The PDK used here is IHP SG13G2 with a modified .lib file: the timing, capacitance and power values were changed, while the .lef, .gds and wire RC files are unchanged. All results below are for the modified .lib, and differ from what the original PDK gives.

$ cat src/rtl/seq_gen_pkg.sv
// seq_gen_pkg: FSM state encoding and default widths for seq_pattern_gen
package seq_gen_pkg;
  localparam int PAT_W = 8;
  localparam int LEN_W = 4;
  localparam int REP_W = 4;
  localparam int GAP_W = 4;
  typedef enum logic [1:0] {IDLE, SHIFT, GAP, FIN} state_e;
endpackage

$ cat src/rtl/seq_down_counter.sv
// seq_down_counter: loadable down-counter with zero flag
module seq_down_counter #(
  parameter int W = 4
) (
  input  logic         clk,
  input  logic         rst,
  input  logic         load_i,
  input  logic         dec_i,
  input  logic [W-1:0] val_i,
  output logic         zero_o
);
  logic [W-1:0] cnt_q, cnt_d;
  assign cnt_d = load_i ? val_i : dec_i ? cnt_q - W'(1) : cnt_q;
  always_ff @(posedge clk) cnt_q <= rst ? '0 : cnt_d;
  assign zero_o = cnt_q == '0;
endmodule

$ cat src/rtl/seq_pattern_gen.sv
// seq_pattern_gen: serial pattern transmitter with repeat and gap; define SEQ_GEN_LSB_FIRST_EN for LSB-first order
module seq_pattern_gen #(
  parameter int PAT_W = seq_gen_pkg::PAT_W,
  parameter int LEN_W = seq_gen_pkg::LEN_W,
  parameter int REP_W = seq_gen_pkg::REP_W,
  parameter int GAP_W = seq_gen_pkg::GAP_W
) (
  input  logic             clk,
  input  logic             rst,
  input  logic             start,
  input  logic [PAT_W-1:0] pattern,
  input  logic [LEN_W-1:0] len,
  input  logic [REP_W-1:0] reps,
  input  logic [GAP_W-1:0] gap,
  output logic             out,
  output logic             busy,
  output logic             done
);
  import seq_gen_pkg::*;
  state_e state_q, state_d;
  logic out_q, out_d;
  logic [PAT_W-1:0] pat_q, sh_q, sh_d, ld_pat, aligned, fst_rest, nxt_rest;
  logic [LEN_W-1:0] len_q, len_c, ld_len;
  logic [GAP_W-1:0] gap_q;
  logic [REP_W-1:0] reps_m1;
  logic fst_bit, nxt_bit, accept;
  logic idx_ld, idx_dec, idx_zero, rep_ld, rep_dec, rep_zero, gap_ld, gap_dec, gap_zero;
  assign accept  = state_q == IDLE && start;
  assign len_c   = (len > LEN_W'(PAT_W)) ? LEN_W'(PAT_W) : len;
  assign reps_m1 = (reps == '0) ? '0 : reps - REP_W'(1);
  // Start of a transmission reads the live inputs, later repetitions the shadow copy
  assign ld_pat  = state_q == IDLE ? pattern : pat_q;
  assign ld_len  = state_q == IDLE ? len_c : len_q;
`ifdef SEQ_GEN_LSB_FIRST_EN
  assign aligned  = ld_pat;
  assign fst_bit  = aligned[0];
  assign fst_rest = aligned >> 1;
  assign nxt_bit  = sh_q[0];
  assign nxt_rest = sh_q >> 1;
`else
  assign aligned  = ld_pat << (PAT_W - int'(ld_len));
  assign fst_bit  = aligned[PAT_W-1];
  assign fst_rest = aligned << 1;
  assign nxt_bit  = sh_q[PAT_W-1];
  assign nxt_rest = sh_q << 1;
`endif
  always_comb begin
    state_d = state_q;
    out_d   = 1'b0;
    sh_d    = sh_q;
    idx_ld  = 1'b0;
    idx_dec = 1'b0;
    rep_ld  = 1'b0;
    rep_dec = 1'b0;
    gap_ld  = 1'b0;
    gap_dec = 1'b0;
    unique case (state_q)
      IDLE: if (start) begin
        rep_ld = 1'b1;
        if (len_c == '0) state_d = FIN;
        else begin
          state_d = SHIFT;
          idx_ld  = 1'b1;
          out_d   = fst_bit;
          sh_d    = fst_rest;
        end
      end
      SHIFT: if (!idx_zero) begin
        idx_dec = 1'b1;
        out_d   = nxt_bit;
        sh_d    = nxt_rest;
      end else if (rep_zero) state_d = FIN;
      else begin
        rep_dec = 1'b1;
        if (gap_q != '0) begin
          state_d = GAP;
          gap_ld  = 1'b1;
        end else begin
          idx_ld = 1'b1;
          out_d  = fst_bit;
          sh_d   = fst_rest;
        end
      end
      GAP: if (gap_zero) begin
        state_d = SHIFT;
        idx_ld  = 1'b1;
        out_d   = fst_bit;
        sh_d    = fst_rest;
      end else gap_dec = 1'b1;
      default: state_d = IDLE;
    endcase
  end
  always_ff @(posedge clk) begin
    if (rst) begin
      state_q <= IDLE;
      out_q   <= 1'b0;
      sh_q    <= '0;
      pat_q   <= '0;
      len_q   <= '0;
      gap_q   <= '0;
    end else begin
      state_q <= state_d;
      out_q   <= out_d;
      sh_q    <= sh_d;
      if (accept) begin
        pat_q <= pattern;
        len_q <= len_c;
        gap_q <= gap;
      end
    end
  end
  seq_down_counter #(.W(LEN_W)) u_idx (
    .clk(clk), .rst(rst), .load_i(idx_ld), .dec_i(idx_dec),
    .val_i(ld_len - LEN_W'(1)), .zero_o(idx_zero)
  );
  seq_down_counter #(.W(REP_W)) u_rep (
    .clk(clk), .rst(rst), .load_i(rep_ld), .dec_i(rep_dec),
    .val_i(reps_m1), .zero_o(rep_zero)
  );
  seq_down_counter #(.W(GAP_W)) u_gap (
    .clk(clk), .rst(rst), .load_i(gap_ld), .dec_i(gap_dec),
    .val_i(gap_q - GAP_W'(1)), .zero_o(gap_zero)
  );
  assign out  = out_q;
  assign busy = state_q == SHIFT || state_q == GAP;
  assign done = state_q == FIN;
endmodule

$ cat config.mk
export PLATFORM = ihp-sg13g2
export DESIGN_NAME = seq_pattern_gen
export DESIGN_NICKNAME = d
export VERILOG_FILES = /design/src/rtl/seq_gen_pkg.sv /design/src/rtl/seq_down_counter.sv /design/src/rtl/seq_pattern_gen.sv
export SDC_FILE = /design/constraint.sdc
export NUM_CORES = 1
export LEC_CHECK = 0
export ABC_AREA = 1
export BUFFER_PORTS_ARGS = -buffer_cell sg13g2_buf_2
export CAP_MARGIN = 20
export CORE_ASPECT_RATIO = 1.4
export CORE_MARGIN = 35
export CORE_UTILIZATION = 40
export DETAILED_ROUTE_END_ITERATION = 12
export LIB_FILES = /design/modified/sg13g2_stdcell_typ_1p20V_25C.lib
export PLACE_DENSITY = 0.56
export RECOVER_POWER = 25
export SYNTH_ARGS = -nofsm -noshare
export SYNTH_HDL_FRONTEND = slang
export SYNTH_SLANG_ARGS = --single-unit
$ cat constraint.sdc
create_clock -name clk -period 2.4 [get_ports clk]
set_input_delay 0.24 -clock clk [delete_from_list [all_inputs] [get_ports clk]]
set_output_delay 0.24 -clock clk [all_outputs]
set_load 0.01 [all_outputs]
$ cat ihp-sg13g2_excerpts/config.mk
# Some lines of ihp-sg13g2/config.mk
# A value set with ?= is a default, which the design's own settings replace.
export DONT_USE_CELLS += \
sg13g2_lgcp_1 \
sg13g2_sighold \
sg13g2_slgcp_1 \
sg13g2_dfrbp_2
export IO_PLACER_V ?= Metal2
export IO_PLACER_H ?= Metal3
export CORE_MARGIN ?= 17.5
export PLACE_DENSITY ?= 0.65
export MIN_ROUTING_LAYER    ?= Metal2
export MAX_ROUTING_LAYER    ?= Metal5
$ cat ihp-sg13g2_excerpts/tech.lef
# Some lines of ihp-sg13g2/lef/sg13g2_tech.lef
LAYER Metal1
  TYPE ROUTING ;
  DIRECTION HORIZONTAL ;
  PITCH 0.42 ;
  WIDTH 0.16 ;
END Metal1
LAYER Metal2
  TYPE ROUTING ;
  DIRECTION VERTICAL ;
  PITCH 0.48 ;
  WIDTH 0.20 ;
END Metal2
LAYER Metal3
  TYPE ROUTING ;
  DIRECTION HORIZONTAL ;
  PITCH 0.42 ;
  WIDTH 0.20 ;
END Metal3
LAYER Metal4
  TYPE ROUTING ;
  DIRECTION VERTICAL ;
  PITCH 0.48 ;
  WIDTH 0.20 ;
END Metal4
LAYER Metal5
  TYPE ROUTING ;
  DIRECTION HORIZONTAL ;
  PITCH 0.42 ;
  WIDTH 0.20 ;
END Metal5
# Some lines of ihp-sg13g2/lef/sg13g2_stdcell.lef
SITE CoreSite
  CLASS CORE ;
  SIZE 0.48 BY 3.78 ;
END CoreSite
$ cat ihp-sg13g2_excerpts/setRC.tcl
# Some lines of ihp-sg13g2/setRC.tcl
# Resistance in kohm and capacitance in pF, per um of wire. Final timing uses extracted values instead.
set_layer_rc -layer Metal2 -resistance 2.53519E-03 -capacitance 1.69121E-04
set_layer_rc -layer Metal3 -resistance 1.54329E-03 -capacitance 1.82832E-04
set_layer_rc -layer Metal4 -resistance 6.31424E-04 -capacitance 1.66454E-04
set_layer_rc -layer Metal5 -resistance 6.84051E-04 -capacitance 8.57431E-05
set_wire_rc -signal -resistance 2.07259E-03 -capacitance 1.73072E-04
set_wire_rc -clock -resistance 2.48603E-03 -capacitance 1.44812E-04
$ cat ihp-sg13g2_excerpts/modified/cells.lib
/* Modified .lib (not the original IHP SG13G2 values) */
/* An excerpt, not the whole library; the values are the modified ones that the flow read. It holds,
   for a selection of cell families, the type with the most total area after synthesis (run 1). It
   also covers part of the worst setup path after layout (run 1). Delay tables are given for some
   arcs of that path, cut to the rows and columns near its slews and loads. Where several tables fit
   an arc's edges, the slowest sets its delay; tables that set no delay on this path are left out.
   Further tables are examples, with their first few index points only. Other cells, attributes and
   tables are omitted. */
/* /design/modified/sg13g2_stdcell_typ_1p20V_25C.lib (modified) */
library (sg13g2_stdcell_typ_1p20V_25C) {
  delay_model : table_lookup;
  capacitive_load_unit (1,pf);
  leakage_power_unit : "1pW";
  time_unit : "1ns";
  voltage_unit : "1V";
  input_threshold_pct_fall : 50;
  input_threshold_pct_rise : 50;
  nom_voltage : 1.2;
  output_threshold_pct_fall : 50;
  output_threshold_pct_rise : 50;
  slew_lower_threshold_pct_fall : 20;
  slew_lower_threshold_pct_rise : 20;
  slew_upper_threshold_pct_fall : 80;
  slew_upper_threshold_pct_rise : 80;
  power_lut_template (POWER_7x7ds1) {
    variable_1 : input_transition_time;
    variable_2 : total_output_net_capacitance;
  }
  lu_table_template (TIMING_DELAY_7x7ds1) {
    variable_1 : input_net_transition;
    variable_2 : total_output_net_capacitance;
  }
  power_lut_template (passive_POWER_7x1ds1) {
    variable_1 : input_transition_time;
  }
  cell (sg13g2_a21oi_1) {
    area : 9.072;
    cell_leakage_power : 49.2251;
    pin (Y) {
      direction : "output";
      function : "!((A1*A2)+B1)";
      max_capacitance : 0.3;
      timing () {
        related_pin : "A1";
        timing_sense : negative_unate;
        timing_type : combinational;
        cell_rise (TIMING_DELAY_7x7ds1) {
          index_1 ("0.0186, 0.0966");
          index_2 ("0.001, 0.0234, 0.039");
          values ( \
            "0.0614524, 0.234101, 0.352044", \
            "0.0951686, 0.276622, 0.395121" \
          );
        }
      }
    }
    pin (A1) {
      direction : "input";
      capacitance : 0.00397837;
    }
    pin (A2) {
      direction : "input";
      capacitance : 0.00402533;
    }
    pin (B1) {
      direction : "input";
      capacitance : 0.00379934;
    }
  }
  cell (sg13g2_and2_1) {
    area : 9.072;
    cell_leakage_power : 88.0704;
    pin (X) {
      direction : "output";
      function : "(A*B)";
      max_capacitance : 0.3;
      timing () {
        related_pin : "A";
        timing_sense : positive_unate;
        timing_type : combinational;
        cell_rise (TIMING_DELAY_7x7ds1) {
          index_1 ("0.0186, 0.0966");
          index_2 ("0.001, 0.0234, 0.039");
          values ( \
            "0.0755791, 0.153993, 0.203815", \
            "0.112275, 0.191799, 0.241534" \
          );
        }
      }
    }
    pin (A) {
      direction : "input";
      capacitance : 0.0033816;
    }
    pin (B) {
      direction : "input";
      capacitance : 0.00337304;
    }
  }
  cell (sg13g2_buf_1) {
    area : 7.2576;
    cell_leakage_power : 48.5395;
    pin (X) {
      direction : "output";
      function : "A";
      max_capacitance : 0.3;
      timing () {
        related_pin : "A";
        timing_sense : positive_unate;
        timing_type : combinational;
        cell_rise (TIMING_DELAY_7x7ds1) {
          index_1 ("0.0966, 0.174");
          index_2 ("0.0234, 0.039, 0.0648");
          values ( \
            "0.159674, 0.206376, 0.283218", \
            "0.182734, 0.229347, 0.306319" \
          );
        }
      }
    }
    pin (A) {
      direction : "input";
      capacitance : 0.0026029;
    }
  }
  cell (sg13g2_dfrbpq_1) {
    area : 48.9888;
    cell_leakage_power : 382.887;
    pin (Q) {
      direction : "output";
      function : "IQ";
      max_capacitance : 0.3;
      timing () {
        related_pin : "CLK";
        timing_sense : non_unate;
        timing_type : rising_edge;
        cell_rise (TIMING_DELAY_7x7ds1) {
          index_1 ("0.0186, 0.0966");
          index_2 ("0.0234, 0.039");
          values ( \
            "0.261436, 0.312549", \
            "0.306448, 0.357698" \
          );
        }
      }
    }
    pin (CLK) {
      direction : "input";
      capacitance : 0.00321283;
      internal_power () {
        rise_power (passive_POWER_7x1ds1) {
          index_1 ("0.0186, 0.0966, 0.174");
          values ( \
            "0.00618621, 0.00596988, 0.00598466" \
          );
        }
      }
    }
    pin (D) {
      direction : "input";
      capacitance : 0.00164676;
    }
    pin (RESET_B) {
      direction : "input";
      capacitance : 0.00590053;
    }
    ff (IQ,IQN) {
      clear : "RESET_B'";
      clocked_on : "CLK";
      next_state : "D";
    }
  }
  cell (sg13g2_inv_1) {
    area : 5.4432;
    cell_leakage_power : 35.9118;
    pin (Y) {
      direction : "output";
      function : "!(A)";
      max_capacitance : 0.3;
      timing () {
        related_pin : "A";
        timing_sense : negative_unate;
        timing_type : combinational;
        cell_rise (TIMING_DELAY_7x7ds1) {
          index_1 ("0.0186, 0.0966");
          index_2 ("0.001, 0.0234");
          values ( \
            "0.0232381, 0.0959335", \
            "0.0450117, 0.143938" \
          );
        }
      }
    }
    pin (A) {
      direction : "input";
      capacitance : 0.00278143;
    }
  }
  cell (sg13g2_mux2_1) {
    area : 18.144;
    cell_leakage_power : 172.437;
    pin (X) {
      direction : "output";
      function : "(!S*A0)+(S*A1)";
      max_capacitance : 0.3;
      timing () {
        related_pin : "A0";
        timing_sense : positive_unate;
        timing_type : combinational;
        cell_rise (TIMING_DELAY_7x7ds1) {
          index_1 ("0.0186, 0.0966, 0.174");
          index_2 ("0.001, 0.0234, 0.039");
          values ( \
            "0.0902045, 0.170837, 0.221519", \
            "0.130753, 0.211765, 0.262558", \
            "0.158346, 0.240378, 0.291334" \
          );
        }
      }
    }
    pin (A0) {
      direction : "input";
      capacitance : 0.00283616;
    }
    pin (A1) {
      direction : "input";
      capacitance : 0.0029423;
    }
    pin (S) {
      direction : "input";
      capacitance : 0.00515132;
    }
  }
  cell (sg13g2_nand2_1) {
    area : 7.2576;
    cell_leakage_power : 52.8096;
    pin (Y) {
      direction : "output";
      function : "!(A*B)";
      max_capacitance : 0.3;
      timing () {
        related_pin : "A";
        timing_sense : negative_unate;
        timing_type : combinational;
        cell_fall (TIMING_DELAY_7x7ds1) {
          index_1 ("0.0186, 0.0966, 0.174, 0.3294, 0.6408");
          index_2 ("0.001, 0.0234");
          values ( \
            "0.0400986, 0.165109", \
            "0.0703985, 0.220247", \
            "0.0874777, 0.267593", \
            "0.110834, 0.342016", \
            "0.143957, 0.451834" \
          );
        }
      }
      internal_power () {
        related_pin : "B";
        rise_power (POWER_7x7ds1) {
          index_1 ("0.0186, 0.0966");
          index_2 ("0.001, 0.0234");
          values ( \
            "0.00161125, 0.00173311", \
            "0.00148524, 0.00162067" \
          );
        }
      }
    }
    pin (A) {
      direction : "input";
      capacitance : 0.00366513;
    }
    pin (B) {
      direction : "input";
      capacitance : 0.00378221;
    }
  }
  cell (sg13g2_nor2_1) {
    area : 7.2576;
    cell_leakage_power : 42.291;
    pin (Y) {
      direction : "output";
      function : "!(A+B)";
      max_capacitance : 0.3;
      timing () {
        related_pin : "B";
        timing_sense : negative_unate;
        timing_type : combinational;
        cell_fall (TIMING_DELAY_7x7ds1) {
          index_1 ("0.0966, 0.174");
          index_2 ("0.001, 0.0234, 0.039");
          values ( \
            "0.0578833, 0.160507, 0.210636", \
            "0.0730884, 0.20657, 0.265572" \
          );
        }
      }
    }
    pin (A) {
      direction : "input";
      capacitance : 0.00437858;
    }
    pin (B) {
      direction : "input";
      capacitance : 0.00420345;
    }
  }
  cell (sg13g2_o21ai_1) {
    area : 9.072;
    cell_leakage_power : 82.316;
    pin (Y) {
      direction : "output";
      function : "!((A1+A2)*B1)";
      max_capacitance : 0.3;
      timing () {
        related_pin : "B1";
        timing_sense : negative_unate;
        timing_type : combinational;
        when : "(!A1 * A2)";
        cell_rise (TIMING_DELAY_7x7ds1) {
          index_1 ("0.0186, 0.0966");
          index_2 ("0.001, 0.0234");
          values ( \
            "0.0249007, 0.0986698", \
            "0.0474924, 0.139893" \
          );
        }
      }
      internal_power () {
        related_pin : "B1";
        rise_power (POWER_7x7ds1) {
          index_1 ("0.0186, 0.0966, 0.174");
          index_2 ("0.001, 0.0234");
          values ( \
            "0.00165709, 0.00215961", \
            "0.00150703, 0.00192866", \
            "0.00165211, 0.00178712" \
          );
        }
      }
    }
    pin (A1) {
      direction : "input";
      capacitance : 0.00428187;
    }
    pin (A2) {
      direction : "input";
      capacitance : 0.00424256;
    }
    pin (B1) {
      direction : "input";
      capacitance : 0.00407623;
    }
  }
  cell (sg13g2_or2_1) {
    area : 9.072;
    pin (X) {
      direction : "output";
      function : "(A+B)";
      max_capacitance : 0.3;
      timing () {
        related_pin : "A";
        timing_sense : positive_unate;
        timing_type : combinational;
        cell_rise (TIMING_DELAY_7x7ds1) {
          index_1 ("0.0966, 0.174, 0.3294");
          index_2 ("0.039, 0.0648");
          values ( \
            "0.156706, 0.211856", \
            "0.175798, 0.230898", \
            "0.203891, 0.259195" \
          );
        }
      }
    }
    pin (A) {
      direction : "input";
      capacitance : 0.00264156;
    }
    pin (B) {
      direction : "input";
      capacitance : 0.00245792;
    }
  }
  cell (sg13g2_or3_1) {
    area : 12.7008;
    cell_leakage_power : 48.7692;
    pin (X) {
      direction : "output";
      function : "(A+B+C)";
      max_capacitance : 0.3;
    }
    pin (A) {
      direction : "input";
      capacitance : 0.00277583;
    }
    pin (B) {
      direction : "input";
      capacitance : 0.00270456;
    }
    pin (C) {
      direction : "input";
      capacitance : 0.0025713;
    }
  }
  cell (sg13g2_tiehi) {
    area : 7.2576;
    cell_leakage_power : 44.7109;
    pin (L_HI) {
      direction : "output";
      function : "1";
    }
  }
  cell (sg13g2_xor2_1) {
    area : 14.5152;
    cell_leakage_power : 66.5341;
    pin (X) {
      direction : "output";
      function : "(A^B)";
      max_capacitance : 0.3;
      timing () {
        related_pin : "A";
        timing_sense : non_unate;
        timing_type : combinational;
        cell_rise (TIMING_DELAY_7x7ds1) {
          index_1 ("0.0186, 0.0966");
          index_2 ("0.001, 0.0234, 0.039");
          values ( \
            "0.04933, 0.16016, 0.236068", \
            "0.0733653, 0.187964, 0.264119" \
          );
        }
      }
    }
    pin (A) {
      direction : "input";
      capacitance : 0.00810083;
    }
    pin (B) {
      direction : "input";
      capacitance : 0.00724121;
    }
  }
}
# results with the modified .lib
# Yosys cells after proc, flatten, opt, wreduce, memory -nomap -nowiden
# Index checks and enable logic that the tools add are counted.
# totals
register_bits,39
inputBits,23
out_inout_bits,3
elab_cells,94
# classes
n_addsub,7
order_cmp,1
n_eq_ne,10
n_shift,1
mux,51
n_reduce_logical,15
# ops
op,count
$mux W8,7
$mux W4,9
$shl A8 B32 Y8,1
$mux W1,25
$pmux W8 S3,1
$sub A4 B1 Y4 const B,6
$logic_not A4 Y1,5
$mux W2,6
$ne A3 B3 Y1 const B,3
$ne A2 B2 Y1 const B,4
$pmux W1 S3,2
$pmux W2 S3,1
$reduce_and A6 Y1,1
$reduce_bool A2 Y1,3
$sub A4 B4 Y5 const A,1
$eq A2 B2 Y1 const B,2
$gt A4 B4 Y1 const B,1
$reduce_and A4 Y1,1
$reduce_bool A4 Y1,1
$reduce_bool A3 Y1,1
$eq A2 B1 Y1 const B,1
$logic_not A2 Y1,1
$logic_and A1 B1 Y1,1
$logic_or A1 B1 Y1,1

# Logic depth before layout (Yosys ltp)
# Gate-level depths: netlist (run 1).
# depth
depth_word,9
ltp_mapped,15
depth_no_buf,13

# Cells and area by module
# Synthesis (run 1) repeated with hierarchy kept, for this count alone.
# unflattened
hier_cells,403
area_unflattened_um2,4953.3
# by_module_without_submodules
module,n_inst,cells_per_inst,area_per_inst_um2,seq_area_each_um2
seq_pattern_gen,1,283,3472.8,1273.7
seq_down_counter,3,40,493.5,196.0

# Worst setup path before layout (run 1)
# Ideal clock, no wire load.
# synth_timing
path_kind,flip-flop to flip-flop
startpoint,reg state_q[0]
endpoint,reg sh_q[4]
setup_time_ns,0.140
t_arrival_ns,1.694
slack_ns,0.566
stages_incl_launch_ff,16
synth_period_minus_slack_ns,1.834
path_cell_list,dfrbpq_1 or2_1 buf_4 buf_4 nand2_1 o21ai_1 or3_1 buf_2 xnor2_1 nor2_1 nand2_1 inv_2 nand2_1 o21ai_1 nand2_1 inv_1
# synth_via
elab_chain_len,8
elab_cells_between_ends,21
# synth_rtl
element,line_no,text
start: declaration,seq_pattern_gen.sv:20,"state_e state_q, state_d;"
start signal: assignment,seq_pattern_gen.sv:102,state_q <= state_d;
$logic_not A2 Y1,"seq_pattern_gen.sv:32, seq_pattern_gen.sv:33, seq_pattern_gen.sv:57",
$mux W4,seq_pattern_gen.sv:33,assign ld_len = state_q == IDLE ? len_c : len_q;
$sub A4 B4 Y5,seq_pattern_gen.sv:41,assign aligned = ld_pat << (PAT_W - int'(ld_len));
$shl A8 B32 Y8,seq_pattern_gen.sv:41,
$mux W8,seq_pattern_gen.sv:75,if (gap_q != '0) begin
$mux W8,seq_pattern_gen.sv:72,end else if (rep_zero) state_d = FIN;
$mux W8,seq_pattern_gen.sv:68,SHIFT: if (!idx_zero) begin
$pmux W8 S3,seq_pattern_gen.sv:57,unique case (state_q)
end signal: assignment,seq_pattern_gen.sv:97,sh_q <= '0;
end signal: assignment,seq_pattern_gen.sv:104,sh_q <= sh_d;
end: declaration,seq_pattern_gen.sv:22,"logic [PAT_W-1:0] pat_q, sh_q, sh_d, ld_pat, aligned, fst_rest, nxt_rest;"
# Several ways; a longest one is shown, not always the timed one. The select of a mux whose other input is x is not followed.
# A chain may end at the register's enable or synchronous reset.

# Final worst setup path (run 1)
# layout_timing
startpoint,reg state_q[0]
endpoint,"reg out_q, in the netlist out"
# layout_via
elab_chain_len,8
elab_cells_between_ends,14
# layout_rtl
element,line_no,text
$logic_not A2 Y1,"seq_pattern_gen.sv:32, seq_pattern_gen.sv:33, seq_pattern_gen.sv:57",
$mux W4,seq_pattern_gen.sv:33,
$sub A4 B4 Y5,seq_pattern_gen.sv:41,
$shl A8 B32 Y8,seq_pattern_gen.sv:41,
$mux W1,seq_pattern_gen.sv:75,
$mux W1,seq_pattern_gen.sv:72,
$mux W1,seq_pattern_gen.sv:68,
$pmux W1 S3 (*),seq_pattern_gen.sv:57,
end signal: assignment,seq_pattern_gen.sv:103,out_q <= out_d;
end: declaration,seq_pattern_gen.sv:21,"logic out_q, out_d;"
# Every way passes the cells marked *; elsewhere a longest branch is shown, timed or not.

# Use of the excerpt's cells after synthesis (run 1)
# synth_cells_by_type
lib_cell,count,area_um2
dfrbpq_1,38,1861.6
o21ai_1,80,725.8
nand2_1,64,464.5
inv_1,57,310.3
a21oi_1,25,226.8
nor2_1,16,116.1
or3_1,9,114.3
buf_1,10,72.6
or2_1,7,63.5
xor2_1,4,58.1
and2_1,2,18.1
mux2_1,1,18.1
tiehi,1,7.3
other types (14),57,573.3
all cells,371,4630.3

# Cell delays on the worst setup path of the routed design (run 1)
# Extracted parasitics: loads include the wires, and delays are computed at the effective capacitance, not at the whole load.
# layout_path_start
path_kind,flip-flop to flip-flop
launch_clk_at_ns,0.2593
# layout_path_arcs
lib_cell,pins,edges,wire_delay_in_ns,input_slew_ns,fanout,output_load_pF,arc_delay_ns
dfrbpq_1,CLK->Q,rise->rise,0.0000,0.0496,6,0.0273,0.2919
or2_1,A->X,rise->rise,0.0003,0.1374,8,0.0426,0.1739
buf_1,A->X,rise->rise,0.0010,0.1371,7,0.0393,0.2187
inv_2,A->Y,rise->fall,0.0004,0.1770,4,0.0178,0.0939
buf_1,A->X,fall->fall,0.0001,0.0677,8,0.0432,0.1856
o21ai_1,A2->Y,fall->rise,0.0005,0.1483,3,0.0169,0.2133
nand2_1,A->Y,rise->fall,0.0002,0.1946,1,0.0047,0.1211
o21ai_1,B1->Y,fall->rise,0.0000,0.0886,2,0.0106,0.0840
nand2_1,B->Y,rise->fall,0.0001,0.1339,1,0.0046,0.1128
o21ai_1,A2->Y,fall->rise,0.0000,0.0942,2,0.0098,0.1440
nor2_1,B->Y,rise->fall,0.0001,0.1275,1,0.0084,0.1017
o21ai_1,A2->Y,fall->rise,0.0001,0.0730,1,0.0054,0.1056
nand2_1,A->Y,rise->fall,0.0001,0.0893,1,0.0041,0.0882
inv_1,A->Y,fall->rise,0.0000,0.0629,1,0.0035,0.0454
# layout_path_end
t_arrival_ns,2.2423
required_ns,2.5199
slack_ns,0.2776

# results with the modified .lib
==> results.toml, run 1 <==
[run_status]
run_status = "complete, no violations"

[placement]
dp_hpwl_mm = 7.05
io_buffers = 25
place_congestion = 0.487
place_area_mm2 = 0.00515

[worst_setup_path]
reg2reg_slack_ns = 0.28
critical_path_class = "reg -> reg"
critPathArrivalTime_ns = 2.24
worst_r2r_startpoint = "state_q[0]"
critical_path.endpoint_type = "register"
rr_endpoint = "out"
r2r.worst_path.cells = 13
worstSetupStartpointType = "register"
worstPathRequired_ns = 2.52
cp_max_fo = 8

[layout]
regArea_mm2 = 0.00186
multi_input_area_mm2 = 0.00229
fillers = 727
drive_gt1_frac = 0.0889
area_delta_synth_final_pct = 14.2
n_antenna_cell = 0
design_area_mm2 = 0.00529
nets = 473

[power_and_ir_drop]
switching_share = 0.444
internal_power_w = 0.000915
seqPwrFrac = 0.380
p_per_area_mw_per_mm2 = 311
total_power_w = 0.00165
combPwrFrac = 0.444
leakagePower_nw = 270
power_switching_w = 0.000731
p_clk_frac = 0.175
vdd_ir_drop_max_v = 0.00430

[drt]
wl_per_cell_um = 19.4
avgViaCountPerCell = 5.23
drt_iter0_markers = 69
ant_nets = 0
dr.pass1.iters = 4
num_vias = 2354
routed_wl_mm = 8.74
drc = 0

[hold_path]
holdPathStages = 2
min-delay-start = "rst"
whs_endpoint = "sh_q[2]"
hp-class = "in -> reg"

[timing]
holdWs_ns = 0.150
rsz0062_at_grt = "no"
fin_skew_ns = 0.00532
setup_viol = 0
drv_fanout = 0
tightest_slew_ns = 0.339
finalHoldViolCount = 0
drv_slew = 0
setup_tns_ns = 0
final.min_clock_period_ns = 2.12
fmax_ghz = 0.471
period_share = 0.884
maxSlewHeadroom = 0.865

[floorplanning]
die_h_um = 197
ios = 26
die_w_um = 161
tap_cells = 0
core_mm2 = 0.0110
dieArea_mm2 = 0.0318
start_util = 0.422
fp-row-count = 32

[synthesis]
ys_ff_latch = 38
synth_area_mm2 = 0.00463
synth.distinct_cells = 27
yosysSeqAreaShare = 0.402
netlist_instances = 371
yosys_warnings = 1
syn_avg_cell_area_um2 = 12.5

[clock_tree]
cts.sinks = 38
cts_max_level = 3
cts_resized = 0
clk_latency_ns = 0.26
cts_setup_buffers = 0
clk_pin_slew_ns = 0.05
cts_root_buf = "buf_4"
max-clock-path-buffers = 2
cts_tree = "done"
cts_hold_buf = 0
cts_inserted_buffers = 9

[global_route]
grtUsageTotal = 0.0382
grt_antenna_before_repair = 0
grt.overflow.total = 0
grt_pass1_vias = 2380
grt_pass1_wl_mm = 13.9
grt_max_degree = 9

[job]
cap_violations = 0
[worst max-delay path, cell delays in order, from the launching register on]
cell and delay [ns]:
dfrbpq_1 0.29, or2_1 0.17, buf_1 0.22, inv_2 0.09, buf_1 0.19, o21ai_1 0.21, nand2_1 0.12, o21ai_1 0.08
nand2_1 0.11, o21ai_1 0.14, nor2_1 0.10, o21ai_1 0.11, nand2_1 0.09, inv_1 0.05
[cell usage in the layout, fill, tap and decap left out, types with 4 or more instances in the layout]
master / count
or3_1: 9
nand3b_1: 4
nor2_1: 16
nand2_1: 65
buf_4: 9
or2_1: 7
nand2b_1: 14
tiehi: 38
a21o_1: 5
buf_2: 24
o21ai_1: 80
dfrbpq_1: 38
a21oi_1: 25
buf_1: 24
xor2_1: 4
nand3_1: 14
inv_1: 58
[cells in the mapped netlist]
cell type	instances	area [um^2]
nor2b_1	1	9.07
nand2_2	2	21.8
or2_1	7	63.5
or3_1	9	114
mux2_1	1	18.1
nand3_1	14	127
tiehi	1	7.26
nor2_1	16	116
a22oi_1	1	10.8
and2_1	2	18.1
a21o_1	5	63.5
nand3b_1	4	50.8
nor3_1	2	18.1
nand2_1	64	464
inv_1	57	310
and3_1	1	12.7
dfrbpq_1	38	1860
xnor2_1	1	14.5
nand2b_1	14	127
xor2_1	4	58.1
a21oi_1	25	227
buf_4	2	29.0
nor2_2	3	32.7
inv_2	4	29.0
buf_2	3	27.2
o21ai_1	80	726
buf_1	10	72.6
[power groups by stage]
stage | sequential (W) | clock [W] | combinational (W)
floorplan | 0.000618 | 0 | 0.000588
CTS | 0.000629 | 0.000305 | 0.000733
global placement | 0.000635 | 0 | 0.000725
global route | 0.000638 | 0.000331 | 0.000827
finish | 0.000626 | 0.000288 | 0.000731
detailed placement | 0.000636 | 0 | 0.000728
[metal layers]
layer,routed length (um),GRT usage
Metal2,4700,0.0909
Metal3,3950,0.0642
Metal4,80,0.000554
Metal5,0,0
[through the flow]
stage	std cells	worst slack [ns]	utilization
global route	450	0.0283	0.482
CTS	450	0.265	0.483
floorplan	408	0.566	-
finish	450	0.278	0.482
global placement	439	0.331	0.469
detailed placement	439	0.232	0.469
[cell families (layout without fill, tap and decap cells)]
logic type                Yosys count  in the layout  synth area share
and+or+nand+nor                   139            139             0.254
buffers and inverters              76            118             0.101
AOI/OAI and AO/OA                 111            111             0.222
DFF                                38             38             0.402
muxes                               1              1           0.00392
xor gates and xnor gates            5              5            0.0157
other                               1             38           0.00157
[registers in the layout, indices dropped and copies added (netlist names)]
register and count:
sh_q 7, out 1, u_gap.cnt_q 4, state_q 2, u_idx.cnt_q 4, pat_q 8, len_q 4, u_rep.cnt_q 4
gap_q 4
[area by class of cell]
cell class                 count  area share
tie                           38      0.0522
timing repair buffer          46      0.0707
clock buffer                  11      0.0281
sequential                    38       0.352
multi-input combinational    256       0.433
inverter                      61      0.0638
[worst max-delay path by stage]
stage                     cells after the start       start       to  slack (ns)
after global placement                       14      len[3]      out        0.33
final                                        13  state_q[0]      out        0.28
after global routing                         13  state_q[0]  sh_q[4]        0.03
after CTS                                    13  state_q[0]      out        0.26
after detailed placement                     14      len[3]      out        0.23
after floorplan                              15  state_q[0]  sh_q[4]        0.57
No activity file was read; power rests on OpenSTA's default activity.
==> run 2: changes to the inputs <==
RECOVER_POWER = unset   (was 25)
# results with the modified .lib
==> run 2 against run 1 <==
Net effect:
- worst setup slack worse by 0.0034 ns
- sequential cell count is the same
- first-iteration DRC count grew 14%
- clock skew rose by 0.00064 ns
- count of clock-buffer cells in the layout unchanged
- clock power is essentially flat
- sequential power hardly changed
- die area is the same
- critical endpoint unchanged
- largest power group unchanged
==> results.toml, run 2 (synthesis results as in run 1) <==
[timing]
rsz0062_at_grt = "no"
maxSlewHeadroom = 0.867
fin_skew_ns = 0.00596
drv_slew = 0
setup_tns_ns = 0
fmax_ghz = 0.470
setup_viol = 0
period_share = 0.886
tightest_slew_ns = 0.333
final.min_clock_period_ns = 2.13
drv_fanout = 0
finalHoldViolCount = 0

[clock_tree]
clk_latency_ns = 0.26
cts_max_level = 3
cts.sinks = 38
cts_hold_buf = 0
clk_pin_slew_ns = 0.05
cts_inserted_buffers = 9
cts_root_buf = "buf_4"
cts_setup_buffers = 0
max-clock-path-buffers = 2
cts_tree = "done"
cts_resized = 0

[floorplanning]
dieArea_mm2 = 0.0318
die_h_um = 197
tap_cells = 0
ios = 26
die_w_um = 161
start_util = 0.422
fp-row-count = 32
core_mm2 = 0.0110

[layout]
reg_top3 = "pat_q x8, sh_q x7"
final_common_cell = "o21ai_1"
nets = 473
drive_gt1_frac = 0.100
fillers = 727
area_delta_synth_final_pct = 14.4
n_antenna_cell = 0
design_area_mm2 = 0.00530
largest_reg_flops = 8
multi_input_area_mm2 = 0.00229
regArea_mm2 = 0.00186
final_cell_mix = "o21ai_1, nand2_1, inv_1"
top_register = "pat_q"

[worst_setup_path]
cp_max_fo = 8
cp_slowest_cell = "dfrbpq_1"
cp_common_cell = "o21ai_1"
worst_r2r_startpoint = "state_q[0]"
critical_path.endpoint_type = "register"
critPathArrivalTime_ns = 2.24
rr_endpoint = "out"
worstPathCellList = "or2_1 -> buf_1 -> inv_2 -> buf_1 -> o21ai_1 -> nand2_1 -> o21ai_1 -> nand2_1 -> o21ai_1 -> nor2_1 -> o21ai_1 -> nand2_1 -> inv_1"
path_buf_inv = 4
r2r.worst_path.cells = 13
worstPathRequired_ns = 2.52
worst_path_largest_cell_delay_ns = 0.29
reg2reg_slack_ns = 0.27
cp_top_family = "simple AND/OR/NAND/NOR gates"
critical_path_class = "reg -> reg"
worstSetupStartpointType = "register"

[power_and_ir_drop]
switching_share = 0.444
seqPwrFrac = 0.380
leakagePower_nw = 269
vdd_ir_drop_max_v = 0.00430
p_clk_frac = 0.175
internal_power_w = 0.000917
p_per_area_mw_per_mm2 = 311
power_switching_w = 0.000733
combPwrFrac = 0.445

[hold_path]
min-delay-start = "rst"
holdPathStages = 2
whs_endpoint = "sh_q[2]"
hp-class = "in -> reg"

[drt]
avgViaCountPerCell = 5.23
drt_iter0_markers = 79
routed_wl_mm = 8.76
ant_nets = 0
wl_per_cell_um = 19.5
drc = 0
dr.pass1.iters = 4
num_vias = 2354

[global_route]
use_metal3 = 0.0642
metal4_usage = 0.000554
grt_max_degree = 9
grt_pass1_wl_mm = 13.9
grt_pass1_vias = 2380
busiest_layer = "Metal2"
grt.overflow.total = 0
grt_antenna_before_repair = 0
grt_util_metal2 = 0.0909
grtUsageTotal = 0.0382

[placement]
place_area_mm2 = 0.00515
place_congestion = 0.487
dp_hpwl_mm = 7.05
io_buffers = 25

[job]
cap_violations = 0

[run_status]
run_status = "complete, no violations"
-- run 2: final cells by class --
| cell class | count | share of cell area |
|---|---|---|
| multi-input combinational | 256 | 0.433 |
| sequential | 38 | 0.351 |
| timing repair buffer | 46 | 0.0716 |
| inverter | 61 | 0.0640 |
| tie | 38 | 0.0521 |
| clock buffer | 11 | 0.0281 |
-- run 2: through the flow --
stage / hold WS (ns) / power (W) / instances / setup WS, ns / util
finish: 0.151 / 0.00165 / 450 / 0.274 / 0.483
global route: 0.130 / 0.00180 / 450 / 0.0151 / 0.483
CTS: 0.141 / 0.00167 / 450 / 0.265 / 0.483
floorplan: 0.337 / 0.00121 / 408 / 0.566 / -
detailed placement: 0.366 / 0.00136 / 439 / 0.232 / 0.469
global placement: 0.358 / 0.00136 / 439 / 0.331 / 0.469
-- run 2: power by group through the flow --
stage          Clock [W]  Sequential [W]  Combinational, W
6_report        0.000289        0.000626          0.000735
5_1_grt         0.000331        0.000638          0.000830
4_1_cts         0.000305        0.000629          0.000733
3_5_place_dp           0        0.000636          0.000728
3_3_place_gp           0        0.000635          0.000725
2_1_floorplan          0        0.000618          0.000588
-- run 2: per-layer routing --
metal | routed length, um | share of wire | vias up
Metal5 | 0 | 0 | -
Metal4 | 86 | 0.0098 | 0
Metal3 | 3970 | 0.45 | 12
Metal2 | 4700 | 0.54 | 1001
Metal1 | - | - | 1341
-- run 2: how the worst max path moves through the flow --
stage                   end        from  cells after the start  slack (ns)
floorplan           sh_q[4]  state_q[0]                     15        0.57
finish                  out  state_q[0]                     13        0.27
global placement        out      len[3]                     14        0.33
detailed placement      out      len[3]                     14        0.23
global route        sh_q[4]  state_q[0]                     13        0.02
CTS                     out  state_q[0]                     13        0.26
-- run 2: worst register-to-register path: stages (launching register included) --
cell and delay, ns:
dfrbpq_1 0.29, or2_1 0.17, buf_1 0.22, inv_2 0.10
buf_1 0.19, o21ai_1 0.21, nand2_1 0.12, o21ai_1 0.08
nand2_1 0.11, o21ai_1 0.14, nor2_1 0.10, o21ai_1 0.11
nand2_1 0.09, inv_1 0.04
==> run 3: changes to the inputs <==
CORE_ASPECT_RATIO = unset   (was 1.4)
# results with the modified .lib
==> run 3 against run 2 <==
Net effect:
- cell count is 0.44% lower
- non-clock buffer count is 2 lower
- worst hold slack improved by 0.014 ns
- die area is 0.67% lower
- largest power group unchanged
==> results.toml, run 3 (synthesis results as in run 1) <==
[run_status]
run_status = "complete, no violations"

[global_route]
grt_max_degree = 9
grt.overflow.total = 0
grtUsageTotal = 0.0390
grt_pass1_vias = 2446
grt_antenna_before_repair = 0
grt_pass1_wl_mm = 14.2

[power_and_ir_drop]
switching_share = 0.443
leakagePower_nw = 268
seqPwrFrac = 0.380
combPwrFrac = 0.445
power_switching_w = 0.000729
vdd_ir_drop_max_v = 0.00245
internal_power_w = 0.000915
p_clk_frac = 0.175
p_per_area_mw_per_mm2 = 311

[layout]
top_register = "pat_q"
n_antenna_cell = 0
area_delta_synth_final_pct = 14.1
final_common_cell = "o21ai_1"
reg_top3 = "pat_q x8, sh_q x7"
nets = 471
fillers = 733
drive_gt1_frac = 0.103
multi_input_area_mm2 = 0.00229
regArea_mm2 = 0.00186
design_area_mm2 = 0.00529
largest_reg_flops = 8
final_cell_mix = "o21ai_1, nand2_1, inv_1"

[clock_tree]
cts_setup_buffers = 0
clk_pin_slew_ns = 0.05
cts_hold_buf = 0
cts_tree = "done"
cts_max_level = 3
max-clock-path-buffers = 2
clk_latency_ns = 0.25
cts_root_buf = "buf_4"
cts_inserted_buffers = 9
cts.sinks = 38

[timing]
drv_fanout = 0
fmax_ghz = 0.472
setup_viol = 0
maxSlewHeadroom = 0.871
fin_skew_ns = 0.00390
final.min_clock_period_ns = 2.12
period_share = 0.882
tightest_slew_ns = 0.325
drv_slew = 0
finalHoldViolCount = 0
rsz0062_at_grt = "no"
setup_tns_ns = 0

[hold_path]
hp-class = "in -> reg"

[placement]
io_buffers = 25
dp_hpwl_mm = 6.93
place_area_mm2 = 0.00513
place_congestion = 0.502

[worst_setup_path]
critical_path.endpoint_type = "register"
cp_max_fo = 6
critical_path_class = "reg -> reg"
worst_path_largest_cell_delay_ns = 0.29
path_buf_inv = 5
worstPathCellList = "or2_1 -> buf_1 -> nand2_1 -> o21ai_1 -> buf_1 -> buf_1 -> nand2_1 -> o21ai_1 -> nand3_1 -> inv_1 -> o21ai_1 -> o21ai_1 -> nand2_1 -> inv_1"
critPathArrivalTime_ns = 2.23
cp_slowest_cell = "dfrbpq_1"
worstSetupStartpointType = "register"
cp_top_family = "buffers and inverters"
cp_common_cell = "o21ai_1"
worstPathRequired_ns = 2.51

[floorplanning]
fp-row-count = 27
core_mm2 = 0.0110
die_w_um = 178
tap_cells = 0
dieArea_mm2 = 0.0315
ios = 26
start_util = 0.422
die_h_um = 178

[drt]
drt_iter0_markers = 78
num_vias = 2383
wl_per_cell_um = 19.2
avgViaCountPerCell = 5.32
ant_nets = 0
dr.pass1.iters = 4
routed_wl_mm = 8.58
drc = 0

[job]
cap_violations = 0
run 3: cell types whose count changed in the layout (fill, tap and decap cells not counted), sizes merged:
| cell | before | now |
|---|---|---|
| buf | 57 | 55 |
run 3: what timing repair did:
item / in CTS / in global routing
endpoints found under the hold margin: 0 / 0
setup endpoints to repair: 0 / 1
gates resized for setup: 0 / 1
run 3: metal layers:
layer | wire length [um] | share of wire | track usage
Metal5 | 0 | 0 | 0
Metal4 | 73 | 0.0085 | 0
Metal3 | 4310 | 0.50 | 0.0709
Metal2 | 4200 | 0.49 | 0.0867
run 3: layout make-up:
cell class,instances,area share
tie cells,38,0.0522
clock buffers,11,0.0281
multi-input cells,256,0.434
repair buffers,44,0.0693
inverters,61,0.0642
flip-flops and latches,38,0.352
run 3: metrics by stage:
stage,hold WS (ns),worst slack (ns),utilization,instances,total power [W]
after detailed placement,0.363,0.293,0.468,437,0.00136
after global routing,0.153,0.0313,0.482,448,0.00180
final,0.165,0.284,0.482,448,0.00164
after floorplan,0.337,0.566,-,408,0.00121
after global placement,0.355,0.313,0.468,437,0.00136
after CTS,0.153,0.289,0.481,448,0.00166
run 3: power by group through the flow:
stage / Sequential [W] / Clock, W / Combinational, W
floorplan: 0.000618 / 0 / 0.000588
global placement: 0.000635 / 0 / 0.000722
detailed placement: 0.000634 / 0 / 0.000727
CTS: 0.000627 / 0.000301 / 0.000731
global route: 0.000637 / 0.000332 / 0.000836
finish: 0.000625 / 0.000287 / 0.000732
run 3: final timing paths:
path | depth (start not counted) | slack, ns | to | start
max | 14 | 0.28 | out | state_q[0]
min | 2 | 0.17 | sh_q[2] | rst
max reg2reg | 14 | 0.28 | out | state_q[0]
min reg2reg | 2 | 0.37 | pat_q[6] | pat_q[6]
